===== src/rtl/pram_sram_pkg.sv =====
// Shared definitions for the SRAM pattern writer and read-back checker.
package pram_sram_pkg;

    // Width of the test pattern carried in the upper bits of every word
    localparam int unsigned PAT_W = 6;

    typedef enum logic [2:0] {
        StIdle   = 3'd0,
        StAddr   = 3'd1,
        StWait   = 3'd2,
        StSample = 3'd3,
        StDone   = 3'd4
    } state_e;

    // Expected word {pat, addr[data_w-7:0]} in a 64-bit container.
    // Address bits above the low data_w-6 are dropped and narrower
    // addresses come out zero-extended. The caller passes its real data
    // width, so bits above data_w-1 are always zero.
    function automatic logic [63:0] exp_word(input logic [PAT_W-1:0] pat,
                                             input logic [63:0]      addr,
                                             input int unsigned      data_w);
        logic [63:0] mask;
        mask = (64'd1 << (data_w - PAT_W)) - 64'd1;
        return ({58'd0, pat} << (data_w - PAT_W)) | (addr & mask);
    endfunction

endpackage


===== src/rtl/pram_sram_verify_wait_counter.sv =====
// Loadable down-counter with a zero flag, used to time SRAM read access.
module pram_wait_counter #(
    parameter int unsigned W = 2
) (
    input  logic         clk,
    input  logic         clr,
    input  logic         load,
    input  logic [W-1:0] load_val,
    input  logic         dec,
    output logic         zero
);

    logic [W-1:0] count_q;

    // Load takes priority over decrement; the count never goes below zero
    always_ff @(posedge clk or posedge clr) begin
        if (clr) begin
            count_q <= '0;
        end else if (load) begin
            count_q <= load_val;
        end else if (dec && (count_q != '0)) begin
            count_q <= count_q - W'(1);
        end
    end

    assign zero = (count_q == '0);

endmodule


===== src/rtl/pram_sram_verify.sv =====
// SRAM read-back checker: sweeps all addresses, compares each read word with
// the pattern/address word and reports error count, first failing address and
// a pass/fail verdict.
module pram_sram_verify
    import pram_sram_pkg::*;
#(
    parameter int unsigned ADDR_W      = 18,
    parameter int unsigned DATA_W      = 16,
    parameter int unsigned WAIT_CYCLES = 2
) (
    input  logic              clk,
    input  logic              clr,
    input  logic              start,
    input  logic              abort,
    input  logic [PAT_W-1:0]  pattern,
    input  logic [DATA_W-1:0] sram_data,
    output logic [ADDR_W-1:0] sram_addr,
    output logic              oe,
    output logic              busy,
    output logic              done,
    output logic              pass,
    output logic [15:0]       err_count,
    output logic [ADDR_W-1:0] first_fail_addr
);

    // The counter is loaded with WAIT_CYCLES-1 and WAIT is left on the cycle
    // it reads zero, which gives exactly WAIT_CYCLES cycles in WAIT.
    localparam int unsigned     CNT_W    = (WAIT_CYCLES > 1) ? $clog2(WAIT_CYCLES) : 1;
    localparam logic [CNT_W-1:0] CNT_LOAD = CNT_W'((WAIT_CYCLES > 0) ? WAIT_CYCLES - 1 : 0);

    state_e             state_q, state_d;
    logic [ADDR_W-1:0]  addr_q, addr_d;
    logic [ADDR_W-1:0]  ffa_q, ffa_d;
    logic [15:0]        err_q, err_d;
    logic [PAT_W-1:0]   pat_q, pat_d;
    logic               fail_q, fail_d;
    logic               pass_q, pass_d;

    logic               cnt_zero;
    logic [63:0]        exp_full;
    logic               mismatch;
    logic               last_addr;

    pram_wait_counter #(
        .W (CNT_W)
    ) u_wait_counter (
        .clk      (clk),
        .clr      (clr),
        .load     (state_q == StAddr),
        .load_val (CNT_LOAD),
        .dec      (state_q == StWait),
        .zero     (cnt_zero)
    );

    // Compare against the full-width expected word so no bits go unused
    assign exp_full  = exp_word(pat_q, 64'(addr_q), DATA_W);
    assign mismatch  = (64'(sram_data) != exp_full);
    assign last_addr = &addr_q;

    // State and result registers
    always_ff @(posedge clk or posedge clr) begin
        if (clr) begin
            state_q <= StIdle;
            addr_q  <= '0;
            ffa_q   <= '0;
            err_q   <= '0;
            pat_q   <= '0;
            fail_q  <= 1'b0;
            pass_q  <= 1'b0;
        end else begin
            state_q <= state_d;
            addr_q  <= addr_d;
            ffa_q   <= ffa_d;
            err_q   <= err_d;
            pat_q   <= pat_d;
            fail_q  <= fail_d;
            pass_q  <= pass_d;
        end
    end

    // Next-state, sweep bookkeeping and compare logic
    always_comb begin
        state_d = state_q;
        addr_d  = addr_q;
        ffa_d   = ffa_q;
        err_d   = err_q;
        pat_d   = pat_q;
        fail_d  = fail_q;
        pass_d  = pass_q;

        unique case (state_q)
            StIdle: begin
                if (start) begin
                    pat_d   = pattern;
                    addr_d  = '0;
                    err_d   = '0;
                    ffa_d   = '0;
                    fail_d  = 1'b0;
                    pass_d  = 1'b0;
                    state_d = StAddr;
                end
            end
            StAddr: begin
                if (abort) begin
                    fail_d  = 1'b1;
                    pass_d  = 1'b0;
                    state_d = StDone;
                end else begin
                    state_d = (WAIT_CYCLES == 0) ? StSample : StWait;
                end
            end
            StWait: begin
                if (abort) begin
                    fail_d  = 1'b1;
                    pass_d  = 1'b0;
                    state_d = StDone;
                end else if (cnt_zero) begin
                    state_d = StSample;
                end
            end
            StSample: begin
                // Abort discards this cycle's compare, even on the last address
                if (abort) begin
                    fail_d  = 1'b1;
                    pass_d  = 1'b0;
                    state_d = StDone;
                end else begin
                    if (mismatch) begin
                        if (err_q != 16'hFFFF) begin
                            err_d = err_q + 16'd1;
                        end
                        if (!fail_q) begin
                            ffa_d  = addr_q;
                            fail_d = 1'b1;
                        end
                    end
                    if (last_addr) begin
                        pass_d  = ~fail_d;
                        state_d = StDone;
                    end else begin
                        addr_d  = addr_q + ADDR_W'(1);
                        state_d = StAddr;
                    end
                end
            end
            StDone: begin
                state_d = StIdle;
            end
            default: begin
                state_d = StIdle;
            end
        endcase
    end

    // Status outputs decoded from the current state
    always_comb begin
        oe   = (state_q == StAddr) || (state_q == StWait) || (state_q == StSample);
        busy = oe;
        done = (state_q == StDone);
    end

    assign sram_addr       = addr_q;
    assign err_count       = err_q;
    assign first_fail_addr = ffa_q;
    assign pass            = pass_q;

endmodule


===== config.mk =====
export PLATFORM = asap7
export DESIGN_NAME = pram_sram_verify
export DESIGN_NICKNAME = d
export VERILOG_FILES = /design/src/rtl/pram_sram_pkg.sv /design/src/rtl/pram_sram_verify_wait_counter.sv /design/src/rtl/pram_sram_verify.sv
export SDC_FILE = /design/constraint.sdc
export NUM_CORES = 1
export LEC_CHECK = 0
export ABC_CLOCK_PERIOD_IN_PS = 312
export BUFFER_PORTS_ARGS = -buffer_cell BUFx2_ASAP7_75t_R
export CAP_MARGIN = 20
export CORE_ASPECT_RATIO = 0.9
export CORE_MARGIN = 1
export CORE_UTILIZATION = 57
export CORNER = BC
export DETAILED_ROUTE_END_ITERATION = 10
export HOLD_SLACK_MARGIN = 8.0
export PLACE_DENSITY = 0.83
export SLEW_MARGIN = 20
export SYNTH_ARGS = -nofsm -noshare
export SYNTH_HDL_FRONTEND = slang
export SYNTH_SLANG_ARGS = --single-unit
export TNS_END_PERCENT = 1

===== constraint.sdc =====
# times in ps, capacitances in fF
create_clock -name clk -period 312 [get_ports clk]
set_clock_uncertainty 5 [all_clocks]
set_input_delay 46.8 -clock clk [delete_from_list [all_inputs] [get_ports clk]]
set_output_delay 46.8 -clock clk [all_outputs]
set_load 3 [all_outputs]

# After elaboration in Yosys (flattened, before gate mapping)
# Index checks and enable logic that the tools add are counted.
dict set report totals {
  reg_bits 64
}
dict set report op_classes {
  n_addsub 3
  n_eq_ne 15
  muxes 33
  bitwise_logic 2
  n_reduce_logical 16
}
# op n
set op_table {}
lappend op_table {{2-to-1 mux 18 bit} 6}
lappend op_table {{case mux 18 bit (2 select lines)} 2}
lappend op_table {{2-to-1 mux 16 bit} 4}
lappend op_table {{case mux 16 bit (2 select lines)} 1}
lappend op_table {{adder 18 x 1 -> 18 bit, second input constant} 1}
lappend op_table {{2-to-1 mux 3 bit} 6}
lappend op_table {{AND reduction 18 bit} 1}
lappend op_table {{adder 16 x 1 -> 16 bit, second input constant} 1}
lappend op_table {{!= test 16 bit} 1}
lappend op_table {{!= test 16 bit, second input constant} 1}
lappend op_table {{bitwise OR 16 x 10 -> 16 bit} 1}
lappend op_table {{!= test 2 bit, second input constant} 6}
lappend op_table {{case mux 3 bit (4 select lines)} 1}
lappend op_table {{2-to-1 mux 1 bit} 11}
lappend op_table {{AND reduction 5 bit} 2}
lappend op_table {{AND reduction 4 bit} 2}
lappend op_table {{== test 3 x 2 -> 1 bit, second input constant} 2}
lappend op_table {{!= test 3 bit, second input constant} 2}
lappend op_table {{case mux 1 bit (3 select lines)} 2}
lappend op_table {{AND reduction 2 bit} 2}
lappend op_table {{nonzero test 2 bit} 2}
lappend op_table {{== test 3 x 1 -> 1 bit, second input constant} 1}
lappend op_table {{== test 3 bit, second input constant} 1}
lappend op_table {{zero test 3 bit} 1}
lappend op_table {{other kinds (8)} 9}

# Logic depth before layout (Yosys ltp)
# Gate-level depths: netlist of the first run.
dict set report depth {
  ltp_word 9
  depth_mapped 10
}

# Hierarchy
# Synthesis of the first run repeated with hierarchy kept, for this count alone.
dict set report hier_totals {
  hier_cells 413
  hier_area_um2 56.745
}
# module instances cells_each area_each_um2 seq_area_each_um2
set by_module_without_submodules {}
lappend by_module_without_submodules {pram_sram_verify 1 408 56.016 23.882}
lappend by_module_without_submodules {pram_wait_counter 1 5 0.729 0.379}

# Worst setup path after synthesis of the first run
# No wires, ideal clock.
dict set report synth_timing {
  kind {reg-to-reg}
  from {register addr_q[4] (netlist: sram_addr[4])}
  to {register ffa_q[1] (netlist: first_fail_addr[1])}
  arrival_time_ps 229.2
  required_time_ps 292.3
  setup_slack_ps 63.2
  path_stages_with_launch 10
  synth_period_minus_slack_ps 248.8
  cell_sequence {DFFASRHQNx1 > XNOR2x1 > OR4x1 > OR5x1 > BUFx4f > OA21x2 > BUFx6f > NOR2x2 > BUFx3 > AO21x2}
}
dict set report synth_between {
  elab_chain_cells 4
}
# item line
set synth_rtl {}
lappend synth_rtl {{from (decl)} pram_sram_verify.sv:32} ;# logic [ADDR_W-1:0] addr_q, addr_d;
lappend synth_rtl {{from (signal assigned)} pram_sram_verify.sv:72} ;# addr_q <= addr_d;
lappend synth_rtl {{bitwise OR 16 x 10 -> 16 bit} pram_sram_pkg.sv:24} ;# return ({58'd0, pat} << (data_w - PAT_W)) | (addr & mask);
lappend synth_rtl {{!= test 16 bit} pram_sram_verify.sv:57} ;# assign mismatch = (64'(sram_data) != exp_full);
lappend synth_rtl {{!= test 2 bit (no source line)} n/a}
lappend synth_rtl {{AND reduction 5 bit (no source line)} n/a}
lappend synth_rtl {{to (signal assigned)} pram_sram_verify.sv:65} ;# ffa_q <= '0;
lappend synth_rtl {{to (signal assigned)} pram_sram_verify.sv:73} ;# ffa_q <= ffa_d;
lappend synth_rtl {{to (decl)} pram_sram_verify.sv:33} ;# logic [ADDR_W-1:0] ffa_q, ffa_d;
# No other way between the ends.
# A chain may end at the register's enable or synchronous reset.

# Worst setup path in the final report of the first run
dict set report layout_timing {
  from {register addr_q[4] (netlist: sram_addr[4])}
  to {register ffa_q[3] (netlist: first_fail_addr[3])}
}
# The elaborated chain is that of the path after synthesis.

==> metrics, run 1 <==
number of port buffers 81; htree depth 3; outcome complete, no violations; Crit Path Category reg -> reg; CP bufs+invs 0; Layout area overhead 19.6%; clock-pin slew on the worst setup and hold paths 30 ps; critical hold path startpoint pattern[3]; number of buffers inserted by hold repair at cts 6; GP Congestion 0.548; Routed Antenna Nets 0; Fmax between 3000 and 4000 MHz; Post-CTS Resized 0; M4 wire length 149 um; vias in the first global route approximately 3800; DRT iter0 DRCs 131; worst-path cell chain XNOR2x1 > OR4x1 > OR5x1 > OA21x2 > NOR2x2 > AO21x2; first-pass GRT wire length 1830 um; RSZ-0062 raised after global routing no; Post-Synthesis Cells 388; Hold Path Class in -> reg; fraction of layout cells with a size suffix above 1 38.7%; die width 12.4 um; DIE HEIGHT 11.4 um; HPWL Detailed slightly below 900 um; largest stage delay on the critical path 64 ps; Tightest Pin Transition 219 ps; CTS tree done; Lkg Pwr around 0.033 uW; setup TNS 0 ps; Worst path top cell family by delay simple AND/OR/NAND/NOR gates; Synth Area per Inst 0.143 um2; postcts setup bufs 0; Fillers 532; Pre-antenna DRT Iters 4; Core Rows 34; Routed M2 length ~410 um; Setup WS pre-CTS 40.8 ps; Wirelength per Cell 1.90 um; wire length on M3 546 um; synth warn 1; mapped cell area 55.6 um2; Clk Latency, worst-skew pair 48 ps; drt drc 0; startpoint types register; CTS root buf BUFx2; flop and latch count out of synthesis 64; CP Max Fanout 19; critical path arrival 309 ps; CTS sink cnt 64; Initial Util 58.4%; Fin. Hold Viols 0; drt via density 6.85; worst r2r src sram_addr[4]; worst-case clock buffer depth 2; Worst VDD drop approximately 4.4 mV; fin area 66.4 um2; n_diodes 0; PnR worst setup slack 31.8 ps; hold_ws 17.4 ps; Tot GR Track Use 10.2%; number of max-cap violations 0; Placed Area 64.1 um2; largest net degree at the start of global routing 65; Worst EP required 341 ps; Pins Over Slew Limit 0; post-layout util 69.8%; Distinct cells, synth 35; gr ovfl total 0; routed wire length 1140 um; critical path endpoint category register; sequential area share after synthesis about 44%; via count between 4000 and 5000; core area 95.2 um2; Final min period 280 ps; relative slew slack 31.7%; fin nets 551; CP max stage cell DFFASRHQNx1; Critical path origin sram_addr[4]; total die area 141 um2; Cell Pwr Density ~14000 mW/mm2; Num CTS Buffers 9; io pins 82; Tcrit/Tclk final 89.8%; endpoints failing setup 0
through the flow:
stage / total power (uW) / cells
floorplan: 658 / 451
CTS: 897 / 598
global placement: 686 / 576
finish: 899 / 598
global route: 925 / 598
detailed placement: 692 / 576
path summary, 6_finish.rpt:
path / end / slack, ps / depth (start not counted)
worst min register to register: fail_q / 35 / 1
worst min-delay path: pat_q[3] / 17 / 3
min in group asynchronous: first_fail_addr[9] / 36 / 2
worst max-delay path: first_fail_addr[3] / 32 / 6
worst max register to register: first_fail_addr[3] / 32 / 6
max in group asynchronous: err_count[15] / 219 / 2
layout make-up:
| class | instances | area [um2] | share of cell area [%] |
|---|---|---|---|
| Multi-Input combinational cell | 230 | 25.9 | 38.9 |
| Sequential cell | 64 | 24.3 | 36.5 |
| Timing Repair Buffer | 93 | 6.87 | 10.3 |
| Tie cell | 64 | 2.80 | 4.22 |
| Inverter | 63 | 2.77 | 4.17 |
| Tap cell | 68 | 1.98 | 2.99 |
| Clock inverter | 6 | 0.991 | 1.49 |
| Clock buffer | 10 | 0.889 | 1.34 |
power breakdown:
group | internal [uW] | switching, uW
clock network | 76.0 | 134
logic | 177 | 230
registers | 241 | 40.6
total | 494 | 405
per-layer routing:
layer,global-route usage (%),part of all wire (%),vias up
M3,19.5,48,293
M6,0,0,0
M4,3.50,13,45
M1,-,-,1517
M7,0,0,-
M5,2.60,3.2,0
M2,24.3,36,2244
flip-flops by register name (all words and copies together), names as in the netlist:
signal / cells
u_wait_counter.count_q: 1
pass: 1
pat_q: 6
fail_q: 1
first_fail_addr: 18
err_count: 16
sram_addr: 18
state_q: 3
Yosys cell counts, drive strengths merged:
cell       instances  share of area, %
OR4               14               2.6
OAI21              9               1.9
OA211             29               6.1
AND3              12               1.9
AO21              27               4.4
AOI211             4               1.3
XOR2               1              0.29
OAI22              8               2.1
INV               63               5.0
NAND2             17               2.7
OR2                8               1.3
AND4               1              0.21
AO211              1              0.42
AND5               1              0.21
NOR2              11               1.9
NOR3               3              0.87
AO31               2              0.84
NAND3              1              0.29
BUF               30               4.8
AO221              1              0.29
OR5                8               1.7
TIEHI              1             0.079
OA21              15               2.8
AOI21              6               1.3
AO32               1              0.21
XNOR2             24               7.1
AND2              11               1.7
DFFASRHQN         64                44
OR3               15               2.4
worst register-to-register path: cells and delay by family (launching register included):
kind             cells  stage delay (ps)
XOR/XNOR             1               22
AND/OR/NAND/NOR      3              107
flip-flops           1               64
AO/OA/AOI/OAI        2               68
placed cells by master (no fill, tap or decap), types with 11 or more instances in the layout:
cell type | netlist | layout
AND2x2 | 11 | 11
AND3x1 | 12 | 12
AO21x1 | 22 | 22
BUFx2 | 21 | 96
DFFASRHQNx1 | 64 | 64
INVx1 | 63 | 62
NAND2x1 | 17 | 17
OA211x2 | 29 | 29
OA21x2 | 15 | 15
OR3x1 | 15 | 15
OR4x1 | 14 | 14
TIEHIx1 | 1 | 64
XNOR2x2 | 19 | 19
logic make-up (layout without fill, tap and decap cells):
family                    Yosys count  after routing  synth area share [%]
AOI/OAI and AO/OA                 103            103                  21.5
buffers and inverters              93            172                  9.71
other                               1             64                0.0787
xor gates and xnor gates           25             25                  7.35
DFF                                64             64                  43.7
and+or+nand+nor                   102            102                  17.7
Note: power is estimated with default switching activity, not from simulation.
==> run 2: changes to the inputs <==
Settings changed: ABC_AREA set to 1, CAP_MARGIN 20 to not set, CORE_UTILIZATION 57 to 58, PLACE_DENSITY 0.83 to 0.82.
==> metrics, run 2 <==
startpoint types register; critical path arrival 292 ps (-17 ps); synth warn 1 (unchanged); drt drc 0 (unchanged); flop and latch count out of synthesis 64 (unchanged); Fmax 3890 MHz (+9.0%); post-synth top area share 36.0% (-7.7 points); Reg2Reg Capture Point sram_addr[6]; fraction of layout cells with a size suffix above 1 28.8% (-9.9 points); worst hold path cell count 3 (unchanged); CP max stage cell DFFASRHQNx1; mapped cell area 67.5 um2 (+21%); synth top area cells DFFASRHQNx1, OAI21x1, NAND2x1; critical hold path startpoint pattern[1]; GP Congestion 0.576 (+5.1%); Crit Path Category reg -> reg; number of max-cap violations 0 (unchanged); fin area 78.5 um2 (+18%); M4 wire length 146 um (-2.0%); Initial Util 59.6% (+1.2 points); first-pass GRT wire length 2110 um (+15%); most frequent cells in the layout BUFx2, NAND2x1, OAI21x1; hold_ws 18.7 ps (+1.32 ps); CTS sink cnt 64 (unchanged); Pre-antenna DRT Iters 3 (-1); Fin. Hold Viols 0 (unchanged); FF-to-FF setup slack 55 ps (+23 ps); worst-case clock buffer depth 2 (unchanged); Distinct cells, synth 35 (unchanged); core area 113 um2 (+19%); Worst EP required 347 ps (+6 ps); RSZ-0062 raised after global routing no; Worst path top cell family by delay simple AND/OR/NAND/NOR gates; ys async rst share 100% (unchanged); Layout area overhead 16.4%; worst-path cell chain NOR2x1 > AND4x2 > NAND2x2 > OAI21x1 > NAND2x2 > BUFx3 > NAND2x1 > OAI21x1; postcts setup bufs 0 (unchanged); CTS tree done; vias in the first global route 4365 (+15%); endpoints failing setup 0 (unchanged); number of port buffers 81 (unchanged); worst r2r path cells 8 (+2); total die area 164 um2 (+16%); Final min period 257 ps (-23.1 ps); die width 13.4 um (+7.8%); Lkg Pwr 0.0409 uW (+22%); Hold Path End pat_q[1]; gr ovfl total 0 (unchanged); n_diodes 0 (unchanged); top-count cell post-synth NAND2x1; Core Rows 37 (+8.8%); worst r2r src sram_addr[1]; Power, Total 990 uW (+10%); critical path endpoint category register; Worst VDD drop 5.44 mV (+23%); Placed Area 76.2 um2 (+19%); DRT iter0 DRCs 88 (-33%); Post-CTS Resized 0 (unchanged); DIE HEIGHT 12.2 um (+7.6%); Wirelength per Cell 1.77 um (-6.9%); Hold Path Class in -> reg; Cell Pwr Density 12600 mW/mm2 (-6.9%); CP bufs+invs 1 (+1); io pins 82 (unchanged); Routed M2 length 494 um (+22%); setup TNS 0 ps (unchanged); via count 4771 (+16%); CP Max Fanout 13 (-6); most common cell after layout, fill and taps aside BUFx2; drt via density 6.54 (-4.7%); Tcrit/Tclk final 82.4% (-7.4 points); Tot GR Track Use 10.0% (-0.14 points); outcome complete, no violations; largest stage delay on the critical path 61 ps (-3 ps); Tightest Pin Transition 230 ps (+11.3 ps); routed wire length 1290 um (+14%); number of buffers inserted by hold repair at cts 6 (unchanged); sequential area share after synthesis 36.0% (-7.7 points); CTS root buf BUFx4; area leader, netlist DFFASRHQNx1; relative slew slack 28.1% (-3.5 points); Main synth FF type DFFASRHQNx1; clock-pin slew on the worst setup and hold paths 16 ps (-14 ps); htree depth 3 (unchanged); Num CTS Buffers 9 (unchanged); Synth Area per Inst 0.131 um2 (-8.7%); Synth top cells by count NAND2x1, OAI21x1, DFFASRHQNx1, INVx1, NOR2x1; wire length on M3 612 um (+12%); Pins Over Slew Limit 0 (unchanged); Routed Antenna Nets 0 (unchanged); Post-Synthesis Cells 516 (+33%); fin nets 678 (+23%); largest net degree at the start of global routing 65 (unchanged); Clk Latency, worst-skew pair 46 ps (-2 ps); HPWL Detailed 993 um (+14%)
==> run 2: final cells by class <==
type                            instances  area [um2]
Sequential cell                        64        24.3
Multi-Input combinational cell        347        37.0
Tie cell                               64        2.80
Clock buffer                           14        1.87
Tap cell                               74        2.16
Fill cell                             608        34.7
Timing Repair Buffer                   94        7.01
Inverter                               72        3.37
Clock inverter                          1      0.0729
==> run 2: cell families (layout without fill, tap and decap cells) <==
group / after synthesis / after routing / synth area share (%)
XOR/XNOR: 27 / 27 / 6.42
flip-flops: 64 / 64 / 36.0
AO/OA/AOI/OAI: 122 / 122 / 20.0
other: 1 / 64 / 0.0648
buffers and inverters: 104 / 181 / 9.14
AND/OR/NAND/NOR: 198 / 198 / 28.4
==> run 2: worst min-delay path, stage by stage <==
cell and delay, ps:
BUFx2 10, BUFx2 12, AO21x1 14
==> run 2: power breakdown <==
part           internal (uW)  switching [uW]
sequential               237            36.6
clock                    153             110
combinational            151             302
==> run 2: routing by layer <==
metal	vias to the layer above	GRT usage (%)	share of wire, %
M7	-	0	0
M4	49	2.98	11
M1	1828	-	-
M6	0	0	0
M5	0	3.00	3.1
M3	319	19.2	47
M2	2575	24.2	38
==> run 2: worst max path at each step <==
stage / from / endpoint / slack (ps) / depth (start not counted)
6_report: sram_addr[1] / sram_addr[6] / 55 / 8
5_1_grt: sram_addr[1] / sram_addr[6] / 47 / 8
4_1_cts: sram_addr[1] / sram_addr[6] / 59 / 8
3_5_place_dp: sram_addr[8] / err_count[9] / 64 / 8
3_3_place_gp: sram_addr[1] / sram_addr[6] / 67 / 8
2_1_floorplan: err_count[0] / err_count[5] / 83 / 9
==> run 2: metrics by stage <==
step | util (%) | setup WS (ps) | cells
detailed placement | 67.2 | 63.6 | 709
global placement | 67.2 | 67.3 | 709
CTS | 69.3 | 59.4 | 730
global route | 69.3 | 47.1 | 730
finish | 69.3 | 55.0 | 730
floorplan | - | 83.1 | 579
